$ cat src/rtl/msg_sequencer.sv
// Sequences a two-message character ROM onto a valid/ready display port,
// with programmable inter-character pacing, loop and abort control.
module msg_sequencer #(
  parameter int unsigned LEN0   = 126,
  parameter int unsigned LEN1   = 77,
  parameter int unsigned ADDR_W = 7,
  parameter int unsigned DIV_W  = 16
) (
  input  logic              clk,
  input  logic              reset,
  input  logic [1:0]        sel,
  input  logic              start,
  input  logic              stop,
  input  logic              loop,
  input  logic [DIV_W-1:0]  pace_div,
  output logic              rom_sel,
  output logic [ADDR_W-1:0] rom_addr,
  input  logic [7:0]        rom_data,
  output logic [7:0]        char_data,
  output logic              char_valid,
  input  logic              char_ready,
  output logic              busy,
  output logic              msg_done
);

  localparam logic [2:0] S_IDLE    = 3'd0;
  localparam logic [2:0] S_FETCH   = 3'd1;
  localparam logic [2:0] S_LOAD    = 3'd2;
  localparam logic [2:0] S_PRESENT = 3'd3;
  localparam logic [2:0] S_GAP     = 3'd4;

  localparam logic [ADDR_W-1:0] LAST0 = ADDR_W'(LEN0 - 1);
  localparam logic [ADDR_W-1:0] LAST1 = ADDR_W'(LEN1 - 1);

  logic [2:0]        state_q, state_d;
  logic              rom_sel_q, rom_sel_d;
  logic [ADDR_W-1:0] rom_addr_q, rom_addr_d;
  logic [7:0]        char_data_q, char_data_d;
  logic              char_valid_q, char_valid_d;
  logic              busy_q, busy_d;
  logic              msg_done_q, msg_done_d;
  logic [DIV_W-1:0]  gap_q, gap_d;

  logic [ADDR_W-1:0] last_addr;
  logic              xfer;

  assign last_addr = rom_sel_q ? LAST1 : LAST0;
  assign xfer      = char_valid_q & char_ready;

  always_comb begin
    state_d      = state_q;
    rom_sel_d    = rom_sel_q;
    rom_addr_d   = rom_addr_q;
    char_data_d  = char_data_q;
    char_valid_d = char_valid_q;
    msg_done_d   = 1'b0;
    gap_d        = gap_q;

    case (state_q)
      S_IDLE: begin
        if (start && !stop) begin
          state_d    = S_FETCH;
          rom_sel_d  = sel[1] ^ sel[0];
          rom_addr_d = '0;
        end
      end
      S_FETCH: state_d = S_LOAD;
      S_LOAD: begin
        char_data_d  = rom_data;
        char_valid_d = 1'b1;
        state_d      = S_PRESENT;
      end
      S_PRESENT: begin
        if (xfer) begin
          char_valid_d = 1'b0;
          gap_d        = pace_div;
          if (rom_addr_q == last_addr) begin
            msg_done_d = 1'b1;
            if (loop) begin
              rom_addr_d = '0;
              rom_sel_d  = sel[1] ^ sel[0];
              state_d    = S_GAP;
            end else begin
              state_d = S_IDLE;
            end
          end else begin
            rom_addr_d = rom_addr_q + ADDR_W'(1);
            state_d    = S_GAP;
          end
        end
      end
      S_GAP: begin
        if (gap_q == '0) begin
          state_d = S_FETCH;
        end else begin
          gap_d = gap_q - DIV_W'(1);
        end
      end
      default: state_d = S_IDLE;
    endcase

    // Abort overrides everything, including a transfer on the same edge.
    if (stop && (state_q != S_IDLE)) begin
      state_d      = S_IDLE;
      char_valid_d = 1'b0;
      msg_done_d   = 1'b0;
      rom_sel_d    = rom_sel_q;
      rom_addr_d   = rom_addr_q;
      gap_d        = gap_q;
    end

    busy_d = (state_d != S_IDLE);
  end

  always_ff @(posedge clk or posedge reset) begin
    if (reset) begin
      state_q      <= S_IDLE;
      rom_sel_q    <= 1'b0;
      rom_addr_q   <= '0;
      char_data_q  <= '0;
      char_valid_q <= 1'b0;
      busy_q       <= 1'b0;
      msg_done_q   <= 1'b0;
      gap_q        <= '0;
    end else begin
      state_q      <= state_d;
      rom_sel_q    <= rom_sel_d;
      rom_addr_q   <= rom_addr_d;
      char_data_q  <= char_data_d;
      char_valid_q <= char_valid_d;
      busy_q       <= busy_d;
      msg_done_q   <= msg_done_d;
      gap_q        <= gap_d;
    end
  end

  assign rom_sel    = rom_sel_q;
  assign rom_addr   = rom_addr_q;
  assign char_data  = char_data_q;
  assign char_valid = char_valid_q;
  assign busy       = busy_q;
  assign msg_done   = msg_done_q;

endmodule

$ cat config.mk
export PLATFORM = ihp-sg13g2
export DESIGN_NAME = msg_sequencer
export DESIGN_NICKNAME = d
export VERILOG_FILES = /design/src/rtl/msg_sequencer.sv
export SDC_FILE = /design/constraint.sdc
export NUM_CORES = 1
export LEC_CHECK = 0
export BUFFER_PORTS_ARGS = -buffer_cell sg13g2_buf_2
export CAP_MARGIN = 25
export CORE_MARGIN = 22
export CORE_UTILIZATION = 35
export DETAILED_ROUTE_END_ITERATION = 8
export GPL_ROUTABILITY_DRIVEN = 0
export PLACE_DENSITY = 0.56
export SLEW_MARGIN = 10
export SYNTH_ARGS = -nofsm -noshare
export SYNTH_HDL_FRONTEND = slang
export SYNTH_SLANG_ARGS = --single-unit
export TNS_END_PERCENT = 100
$ cat constraint.sdc
create_clock -name clk -period 3.6 [get_ports clk]
set_input_delay 0.36 -clock clk [delete_from_list [all_inputs] [get_ports clk]]
set_output_delay 0.36 -clock clk [all_outputs]
set_load 0.005 [all_outputs]
==> results of run 1 <==
## routing by layer
| layer | track usage | share of wire |
|---|---|---|
| Metal5 | 0 | 0 |
| Metal2 | 0.130 | 0.53 |
| Metal3 | 0.0800 | 0.45 |
| Metal4 | 0 | 0.023 |
## cells in the final DEF (no fill, tap or decap), types with 2 or more instances in the layout
cell type  count
nor3_1         7
nor2_1        21
and3_1         2
and4_1         2
or3_1          2
and2_1        10
a21oi_1       14
nand3_1       11
nand3b_1       3
a22oi_1        9
nor2b_1        4
dfrbpq_1      38
inv_1         17
or2_1          4
nor4_1         8
nand2_1       16
nand4_1        2
a221oi_1       2
o21ai_1       30
buf_2         50
mux2_1        11
xnor2_1        5
nand2b_1       5
nor3_2         2
buf_1         16
a21o_1         7
buf_4          9
## cell type report
type / instances / share of cell area
Sequential cell: 38 / 0.413
Timing Repair Buffer: 66 / 0.126
Inverter: 15 / 0.0181
Multi-Input combinational cell: 182 / 0.412
Clock buffer: 9 / 0.0290
Clock inverter: 2 / 0.00241
## sequential cells by signal, summed over array words and instances (netlist names)
signal,flops
char_data,8
msg_done,1
rom_sel,1
rom_addr,7
busy,1
char_valid,1
state_q,3
gap_q,16
## how the worst max path moves through the flow
stage | endpoint | depth (start not counted) | slack [ps]
floorplan | rom_sel$_DFFE_PP0P_ | 6 | 2340
detailed placement | gap_q[8]$_DFFE_PP0P_ | 8 | 1860
CTS | gap_q[8]$_DFFE_PP0P_ | 7 | 1890
finish | gap_q[8]$_DFFE_PP0P_ | 7 | 1890
global route | gap_q[4]$_DFFE_PP0P_ | 7 | 1750
global placement | gap_q[4]$_DFFE_PP0P_ | 8 | 1900
## power breakdown
part	internal (mW)	total, mW	switching, mW
logic	0.103	0.208	0.105
registers	0.722	0.774	0.0525
clock network	0.0933	0.193	0.0996
## cells by family (layout without fill, tap and decap cells)
logic type	after synthesis	in the layout
AOI/OAI and AO/OA	63	63
and+or+nand+nor	102	102
xor gates and xnor gates	6	6
muxes	11	11
buffers and inverters	27	92
DFF	38	38
## critical path, delay by kind of cell, from the launching register on
family	cells	cell delay, ps
buffers and inverters	2	380
DFF	1	260
and+or+nand+nor	2	420
AOI/OAI and AO/OA	3	530
## metrics by stage
stage | area [um2] | std cells | utilization | hold slack (ps) | worst slack (ps)
after floorplan | 3950 | 247 | - | 268 | 2340
after global placement | 4370 | 301 | 0.404 | 285 | 1900
after detailed placement | 4370 | 301 | 0.404 | 287 | 1860
after CTS | 4510 | 312 | 0.417 | 277 | 1890
after global routing | 4510 | 312 | 0.417 | 268 | 1750
final | 4510 | 312 | 0.417 | 290 | 1890
==> run_results.csv, run 1 <==
group,metric,value,unit
pwr,cellLeakagePower,408,nW
detailed_routing,wirelength,7990,um
detailed_routing,first_pass_iters,4,
global_routing,grt_pass1_wl,12600,um
detailed_routing,vias_per_cell,6.13,
timing,worstMarginPinSlew,425,ps
cells_and_area,antenna_cells,0,
floorplanning,dieArea,22600,um2
floorplanning,die_w,150,um
pwr,powerDensity,261,nW/um2
setup_path,crit_path_top_delay_cell,"a221oi_1",
yosys,synth_cells,247,
yosys,synthMuxAreaShare,0.0505,
cells_and_area,syn_to_final_growth,14.1,%
cts,cts_root_buf,"buf_4",
global_routing,grt_max_degree,9,
setup_path,reg2reg_to,"gap_q[8]$_DFFE_PP0P_",
timing,rsz0062_at_grt,"no",
timing,maxSlewViolCount,0,
yosys,syn-num-nets,279,
yosys,yosys.area.top_type,"dfrbpq_1",
cts,path_clk_slew,50,ps
timing,skew,8.52,ps
global_routing,grt-ovfl-total,0,
global_routing,grt_pass1_vias,2027,
cts,htree_levels,3,
cells_and_area,final_layout_size_suffix_gt1_frac,0.205,
pwr,report.power.total,1.18,mW
setup_path,crit_top_cell,"buf_1",
floorplanning,core,10800,um2
detailed_routing,drc,0,
yosys,synth_cell_types,33,
cells_and_area,fillers,705,
timing,fmax,586,MHz
floorplanning,rows,27,
cells_and_area,multi_input_area,1860,um2
detailed_routing,drt_iter0_markers,91,
setup_path,startpoint,"state_q[1]$_DFF_PP0_",
timing,final_hold_viol_count,0,
detailed_routing,wl_metal3,3560,um
cts,cts_resized,0,
setup_path,r2r-start,"state_q[1]$_DFF_PP0_",
yosys,synthFlopType,"dfrbpq_1",
placement,place_hpwl,6200,um
detailed_routing,wl_per_cell,25.6,um
cts,clock_latency,230,ps
detailed_routing,vias,1914,
setup_path,required,3720,ps
setup_path,start_kind,"register",
yosys,yosys-top-cells-area,"dfrbpq_1, o21ai_1, mux2_1",
cts,clockBufferDepth,2,
setup_path,path_cells,"nand3b_1 -> nand2b_2 -> a221oi_1 -> buf_1 -> buf_1 -> o21ai_1 -> a21o_1",
min_path,min_to,"gap_q[15]$_DFFE_PP0P_",
setup_path,timing_worst_setup_path_type,"register to register",
timing,slew-limit-headroom,0.831,
yosys,yosysMostFrequentCell,"dfrbpq_1",
floorplanning,io_pins,51,
setup_path,r2r_slack,1890,ps
setup_path,slowest_delay,340,ps
yosys,synth_xor_area_frac,0.0220,
setup_path,worstSetupEndpointType,"register",
setup_path,cp_max_fo,7,
timing,setup-tns-final,0,ps
timing,drv_fanout,0,
placement,port_buffers,50,
floorplanning,die_y,150,um
outcome,status,"finished, final reports clean",
min_path,hold_path.startpoint,"pace_div[15]",
yosys,synth-seq-area-share,0.471,
yosys,synth_comb_area_leader,"simple AND/OR/NAND/NOR gates",
floorplanning,num_tap_cells,0,
cts,clkSinkCount,38,
cts,postCtsSetupRepairBufs,0,
timing,setup_viol,0,
yosys,ys_ff_latch,38,
min_path,hold_path.class,"input port to register",
pwr,irDropWorstVdd,1.78,mV
global_routing,gr-usage-all-layers,0.0510,
min_path,whs_path_depth,3,
detailed_routing,drt-metal2-wl,4240,um
yosys,synth-compound-area-share,0.159,
yosys,yosys.area.top_type_share,0.471,
cells_and_area,seqCellArea,1860,um2
setup_path,arrival,1820,ps
flow_run,cap_violations,0,
timing,min_period,1710,ps
cts,postCtsHoldBufs,0,
yosys,syn_avg_cell_area,16.0,um2
yosys,synth-simple-area-share,0.238,
cts,tritoncts,"built",
detailed_routing,ant_nets,0,
floorplanning,start_util,0.365,
cells_and_area,final_nets,344,
global_routing,antenna_found_initial,0,
yosys,syn_area,3950,um2
detailed_routing,wl_metal4,181,um
cts,cts_made_buffers,9,
setup_path,rr_worst_depth,7,
yosys,yosysWarningCount,1,
yosys,ys_top_cells_by_count,"dfrbpq_1, o21ai_1, nor2_1",
timing,period_share,0.474,
Note: power is estimated with default switching activity, not from simulation.
==> inputs of run 2 (changes only) <==
--- a/config.mk
+++ b/config.mk
@@ -11,7 +11,7 @@
 export CORE_UTILIZATION = 35
 export DETAILED_ROUTE_END_ITERATION = 8
 export GPL_ROUTABILITY_DRIVEN = 0
-export PLACE_DENSITY = 0.56
+export PLACE_DENSITY = 0.59
 export SLEW_MARGIN = 10
 export SYNTH_ARGS = -nofsm -noshare
 export SYNTH_HDL_FRONTEND = slang
==> constraint.sdc (replaced) <==
create_clock -name clk -period 1.54 [get_ports clk]
set_input_delay 0.154 -clock clk [delete_from_list [all_inputs] [get_ports clk]]
set_output_delay 0.154 -clock clk [all_outputs]
set_load 0.005 [all_outputs]
==> run 2 against run 1 <==
  * Design area is 1.2% higher
  * Via count is 2.2% higher
  * Non-clock buffer count is 6 higher
  * Hold slack worse by 180 ps
  * Sequential share of layout area is 0.48 points lower
  * Highest routed layer unchanged
  * Combinational power is 130% higher
  * Clock-buffer cell count stayed put
  * Critical path depth is 1 lower
  * Clock power is 130% higher
  * Power is 130% higher
  * Worst setup slack worse by 1700 ps
  * Utilization is 0.49 points higher
==> run_results.csv, run 2 (synthesis gave the netlist of run 1 again) <==
group,metric,value,unit
detailed_routing,wl_per_cell,25.1,um
timing,setup-tns-final,0,ps
floorplanning,start_util,0.365,
timing,fmax,736,MHz
cts,path_clk_slew,40,ps
cts,postCtsSetupRepairBufs,0,
min_path,whs_path_depth,3,
setup_path,reg2reg_to,"gap_q[4]$_DFFE_PP0P_",
cells_and_area,final_nets,350,
cts,clkSinkCount,38,
detailed_routing,drt_iter0_markers,64,
global_routing,antenna_found_initial,0,
cts,clock_latency,230,ps
timing,setup_viol,0,
timing,drv_fanout,0,
global_routing,grt-ovfl-total,0,
cells_and_area,multi_input_area,1860,um2
setup_path,timing_worst_setup_path_type,"register to register",
floorplanning,core,10800,um2
floorplanning,rows,27,
setup_path,required,1660,ps
cts,cts_resized,0,
timing,worstMarginPinSlew,417,ps
detailed_routing,wl_metal3,3500,um
timing,skew,6.39,ps
detailed_routing,drc,0,
outcome,status,"finished, final reports clean",
pwr,irDropWorstVdd,7.83,mV
cts,htree_levels,3,
pwr,powerDensity,603,nW/um2
placement,port_buffers,50,
timing,min_period,1360,ps
timing,period_share,0.882,
timing,maxSlewViolCount,0,
detailed_routing,wirelength,7970,um
setup_path,r2r-start,"gap_q[9]$_DFFE_PP0P_",
cells_and_area,syn_to_final_growth,15.4,%
placement,place_hpwl,6280,um
floorplanning,dieArea,22600,um2
cells_and_area,final_layout_size_suffix_gt1_frac,0.208,
detailed_routing,top_layer_used,"Metal4",
detailed_routing,ant_nets,0,
global_routing,grt_pass1_wl,12400,um
setup_path,cp_max_fo,8,
detailed_routing,first_pass_iters,4,
detailed_routing,drt-metal2-wl,4320,um
min_path,hold_path.class,"input port to register",
detailed_routing,vias,1957,
cts,cts_root_buf,"buf_4",
cts,postCtsHoldBufs,0,
cells_and_area,fillers,704,
floorplanning,die_w,150,um
setup_path,start_kind,"register",
cells_and_area,final_util,0.421,
detailed_routing,vias_per_cell,6.15,
floorplanning,die_y,150,um
min_path,hold_path.startpoint,"pace_div[15]",
pwr,cellLeakagePower,407,nW
setup_path,worstSetupEndpointType,"register",
cells_and_area,layout_commonest_cell,"buf_2",
timing,rsz0062_at_grt,"no",
cts,cts_made_buffers,9,
floorplanning,io_pins,51,
cells_and_area,regMostFlops,"gap_q",
floorplanning,num_tap_cells,0,
cells_and_area,final_cell_mix,"buf_2, dfrbpq_1, o21ai_1, nor2_1, buf_1",
setup_path,arrival,1480,ps
detailed_routing,wl_metal4,145,um
min_path,min_to,"gap_q[15]$_DFFE_PP0P_",
cts,clockBufferDepth,2,
cells_and_area,antenna_cells,0,
cells_and_area,seqCellArea,1860,um2
cts,tritoncts,"built",
pwr,report.power.total,2.75,mW
global_routing,gr-usage-all-layers,0.0505,
global_routing,grt_pass1_vias,2000,
flow_run,cap_violations,0,
setup_path,rr_worst_depth,6,
global_routing,grt_max_degree,9,
cells_and_area,largest_register_ffs,16,
timing,slew-limit-headroom,0.834,
timing,final_hold_viol_count,0,
setup_path,r2r_slack,180,ps
-- run 2: cell types whose count changed in the layout (fill, tap and decap cells not counted), sizes merged --
cell  delta
buf      +6
-- run 2: worst max path at each step --
stage                       startpoint                   end  slack (ps)  depth (start not counted)
5_1_grt        rom_addr[3]$_DFFE_PP0P_   rom_sel$_DFFE_PP0P_         110                          5
3_3_place_gp      state_q[0]$_DFF_PP0_   rom_sel$_DFFE_PP0P_         220                          6
3_5_place_dp      state_q[0]$_DFF_PP0_   rom_sel$_DFFE_PP0P_         200                          6
2_1_floorplan     state_q[2]$_DFF_PP0_  gap_q[3]$_DFFE_PP0P_         360                          8
4_1_cts           state_q[0]$_DFF_PP0_   rom_sel$_DFFE_PP0P_         200                          6
6_report          gap_q[9]$_DFFE_PP0P_  gap_q[4]$_DFFE_PP0P_         180                          6
-- run 2: power by group --
group / internal, mW / switching (mW)
combinational: 0.243 / 0.243
clock: 0.218 / 0.229
sequential: 1.69 / 0.128
total: 2.15 / 0.601
-- run 2: final cells by class --
class,count,share of cell area
clock buffers,9,0.0286
clock inverters,2,0.00239
inverters,15,0.0179
multi-input cells,182,0.407
flip-flops and latches,38,0.408
repair buffers,72,0.136
-- run 2: per-stage QoR --
step	instance area [um2]	hold WS (ps)	cells	setup slack, ps
2_1_floorplan	3950	250	247	361
3_3_place_gp	4420	291	307	224
3_5_place_dp	4420	293	307	202
4_1_cts	4560	94.8	318	204
5_1_grt	4560	89.1	318	110
6_report	4560	111	318	181
-- run 2: routing by layer --
metal,global-route usage,up-vias
Metal2,0.130,880
Metal3,0.0784,38
Metal4,0,0
Metal5,0,-
Metal1,-,1039
-- run 2: worst max-delay path, stage by stage (launching register included) --
cell,delay (ps)
dfrbpq_1,220
or4_1,280
nor4_1,200
a221oi_1,170
buf_1,180
and2_1,100
a21o_1,100
==> inputs of run 3 (changes only) <==
--- a/config.mk
+++ b/config.mk
@@ -9,9 +9,10 @@
 export CAP_MARGIN = 25
 export CORE_MARGIN = 22
 export CORE_UTILIZATION = 35
+export CTS_CLUSTER_SIZE = 5
 export DETAILED_ROUTE_END_ITERATION = 8
 export GPL_ROUTABILITY_DRIVEN = 0
-export PLACE_DENSITY = 0.59
+export PLACE_DENSITY = 0.56
 export SLEW_MARGIN = 10
 export SYNTH_ARGS = -nofsm -noshare
 export SYNTH_HDL_FRONTEND = slang
==> constraint.sdc (replaced) <==
create_clock -name clk -period 1.76 [get_ports clk]
set_input_delay 0.176 -clock clk [delete_from_list [all_inputs] [get_ports clk]]
set_output_delay 0.176 -clock clk [all_outputs]
set_load 0.005 [all_outputs]
==> run 3 against run 2 <==
  * Sequential power decreased by 13%
  * Via count decreased by 4.1%
  * Non-clock buffer count decreased by 2
  * Global-route usage increased by 0.10 points
  * Critical endpoint is now gap_q[8]$_DFFE_PP0P_
  * Design area about the same
  * Largest cell class unchanged
  * Largest power group unchanged
  * Power decreased by 13%
==> run_results.csv, run 3 (synthesis gave the netlist of run 1 again) <==
group,metric,value,unit
timing,skew,6.98,ps
global_routing,grt-ovfl-total,0,
floorplanning,start_util,0.365,
placement,place_hpwl,6250,um
setup_path,rr_worst_depth,6,
global_routing,grt_pass1_vias,2054,
cells_and_area,antenna_cells,0,
setup_path,reg2reg_to,"gap_q[8]$_DFFE_PP0P_",
timing,worstMarginPinSlew,409,ps
timing,maxSlewViolCount,0,
cells_and_area,multi_input_area,1860,um2
detailed_routing,drt_iter0_markers,92,
flow_run,cap_violations,0,
cts,postCtsSetupRepairBufs,0,
cts,htree_levels,3,
global_routing,gr-usage-metal2,0.132,
timing,setup-tns-final,0,ps
cts,clkSinkCount,38,
floorplanning,rows,27,
cells_and_area,regMostFlops,"gap_q",
timing,slew-limit-headroom,0.837,
timing,layout_setup_ws,258,ps
setup_path,r2r-start,"state_q[2]$_DFF_PP0_",
detailed_routing,vias,1876,
cts,cts_root_buf,"buf_4",
cells_and_area,final_cell_mix,"buf_2, dfrbpq_1, o21ai_1, nor2_1, inv_1",
global_routing,grt_max_degree,9,
cts,postCtsHoldBufs,0,
floorplanning,die_w,150,um
timing,drv_fanout,0,
floorplanning,die_y,150,um
detailed_routing,wirelength,7960,um
placement,port_buffers,50,
floorplanning,core,10800,um2
pwr,irDropWorstVdd,2.84,mV
global_routing,grt_pass1_wl,12800,um
global_routing,grt_use_metal4,0,
detailed_routing,ant_nets,0,
min_path,min_to,"gap_q[15]$_DFFE_PP0P_",
placement,place_ws,236,ps
setup_path,start_kind,"register",
outcome,status,"finished, final reports clean",
cts,clockBufferDepth,2,
setup_path,cp_max_fo,8,
timing,final_hold_viol_count,0,
setup_path,arrival,1620,ps
floorplanning,dieArea,22600,um2
global_routing,gr-max-usage-layer,"Metal2",
cells_and_area,layout_commonest_cell,"buf_2",
global_routing,antenna_found_initial,0,
timing,min_period,1500,ps
detailed_routing,drc,0,
detailed_routing,vias_per_cell,5.94,
setup_path,crit_path_top_delay_cell,"a221oi_1",
timing,fmax,666,MHz
cts,cts_resized,0,
detailed_routing,first_pass_iters,4,
timing,setup_viol,0,
min_path,whs_path_depth,3,
timing,rsz0062_at_grt,"no",
floorplanning,io_pins,51,
cells_and_area,syn_to_final_growth,15.4,%
cells_and_area,final_layout_size_suffix_gt1_frac,0.215,
min_path,hold_path.startpoint,"pace_div[15]",
cells_and_area,fillers,714,
timing,period_share,0.853,
floorplanning,num_tap_cells,0,
cts,clock_latency,230,ps
setup_path,required,1870,ps
setup_path,path_cells,"nand3b_1 -> nand2b_2 -> a221oi_1 -> buf_8 -> o21ai_1 -> a21o_1",
min_path,hold_path.class,"input port to register",
global_routing,grtUsagemetal3,0.0806,
cts,tritoncts,"built",
setup_path,worstSetupEndpointType,"register",
setup_path,r2r_slack,260,ps
setup_path,timing_worst_setup_path_type,"register to register",
cts,path_clk_slew,40,ps
global_routing,gr-usage-all-layers,0.0515,
cells_and_area,final_nets,348,
cts,cts_made_buffers,9,
pwr,powerDensity,527,nW/um2
pwr,cellLeakagePower,403,nW
cells_and_area,seqCellArea,1860,um2
setup_path,slowest_delay,370,ps
cells_and_area,largest_register_ffs,16,
detailed_routing,wl_per_cell,25.2,um
run 3: layer usage:
| metal | wire (um) | part of all wire |
|---|---|---|
| Metal5 | 0 | 0 |
| Metal3 | 3560 | 0.45 |
| Metal2 | 4340 | 0.55 |
| Metal4 | 53 | 0.0067 |
run 3: critical path: cells and delay by family, from the launching register on:
family	cells	cell delay (ps)
buffers and inverters	1	170
flip-flops	1	250
AO/OA/AOI/OAI	3	540
AND/OR/NAND/NOR	2	430
run 3: final cells by class:
type | instances | share of cell area
inverter | 15 | 0.0179
clock buffer | 9 | 0.0286
timing repair buffer | 70 | 0.136
clock inverter | 2 | 0.00239
multi-input combinational | 182 | 0.407
sequential | 38 | 0.408
run 3: worst max path at each step:
stage,from,cells past startpoint,to,slack [ps]
4_1_cts,state_q[2]$_DFF_PP0_,6,gap_q[8]$_DFFE_PP0P_,230
6_report,state_q[2]$_DFF_PP0_,6,gap_q[8]$_DFFE_PP0P_,260
5_1_grt,state_q[1]$_DFF_PP0_,6,gap_q[5]$_DFFE_PP0P_,80
3_3_place_gp,state_q[2]$_DFF_PP0_,6,gap_q[8]$_DFFE_PP0P_,290
3_5_place_dp,state_q[2]$_DFF_PP0_,6,gap_q[2]$_DFFE_PP0P_,240
2_1_floorplan,state_q[2]$_DFF_PP0_,8,gap_q[3]$_DFFE_PP0P_,580
run 3: where the power goes:
part           switching (mW)  internal (mW)  total [mW]
registers               0.108           1.48        1.58
logic                   0.211          0.213       0.424
clock network           0.203          0.191       0.394
run 3: stage by stage:
step                instances   util  area (um2)  total power [mW]  hold WS, ps
global placement          305  0.408        4420              2.02          293
finish                    316  0.421        4560              2.40          124
floorplan                 247      -        3950              1.85          268
detailed placement        305  0.408        4420              2.03          290
global route              316  0.421        4560              2.53          106
CTS                       316  0.421        4560              2.43          115
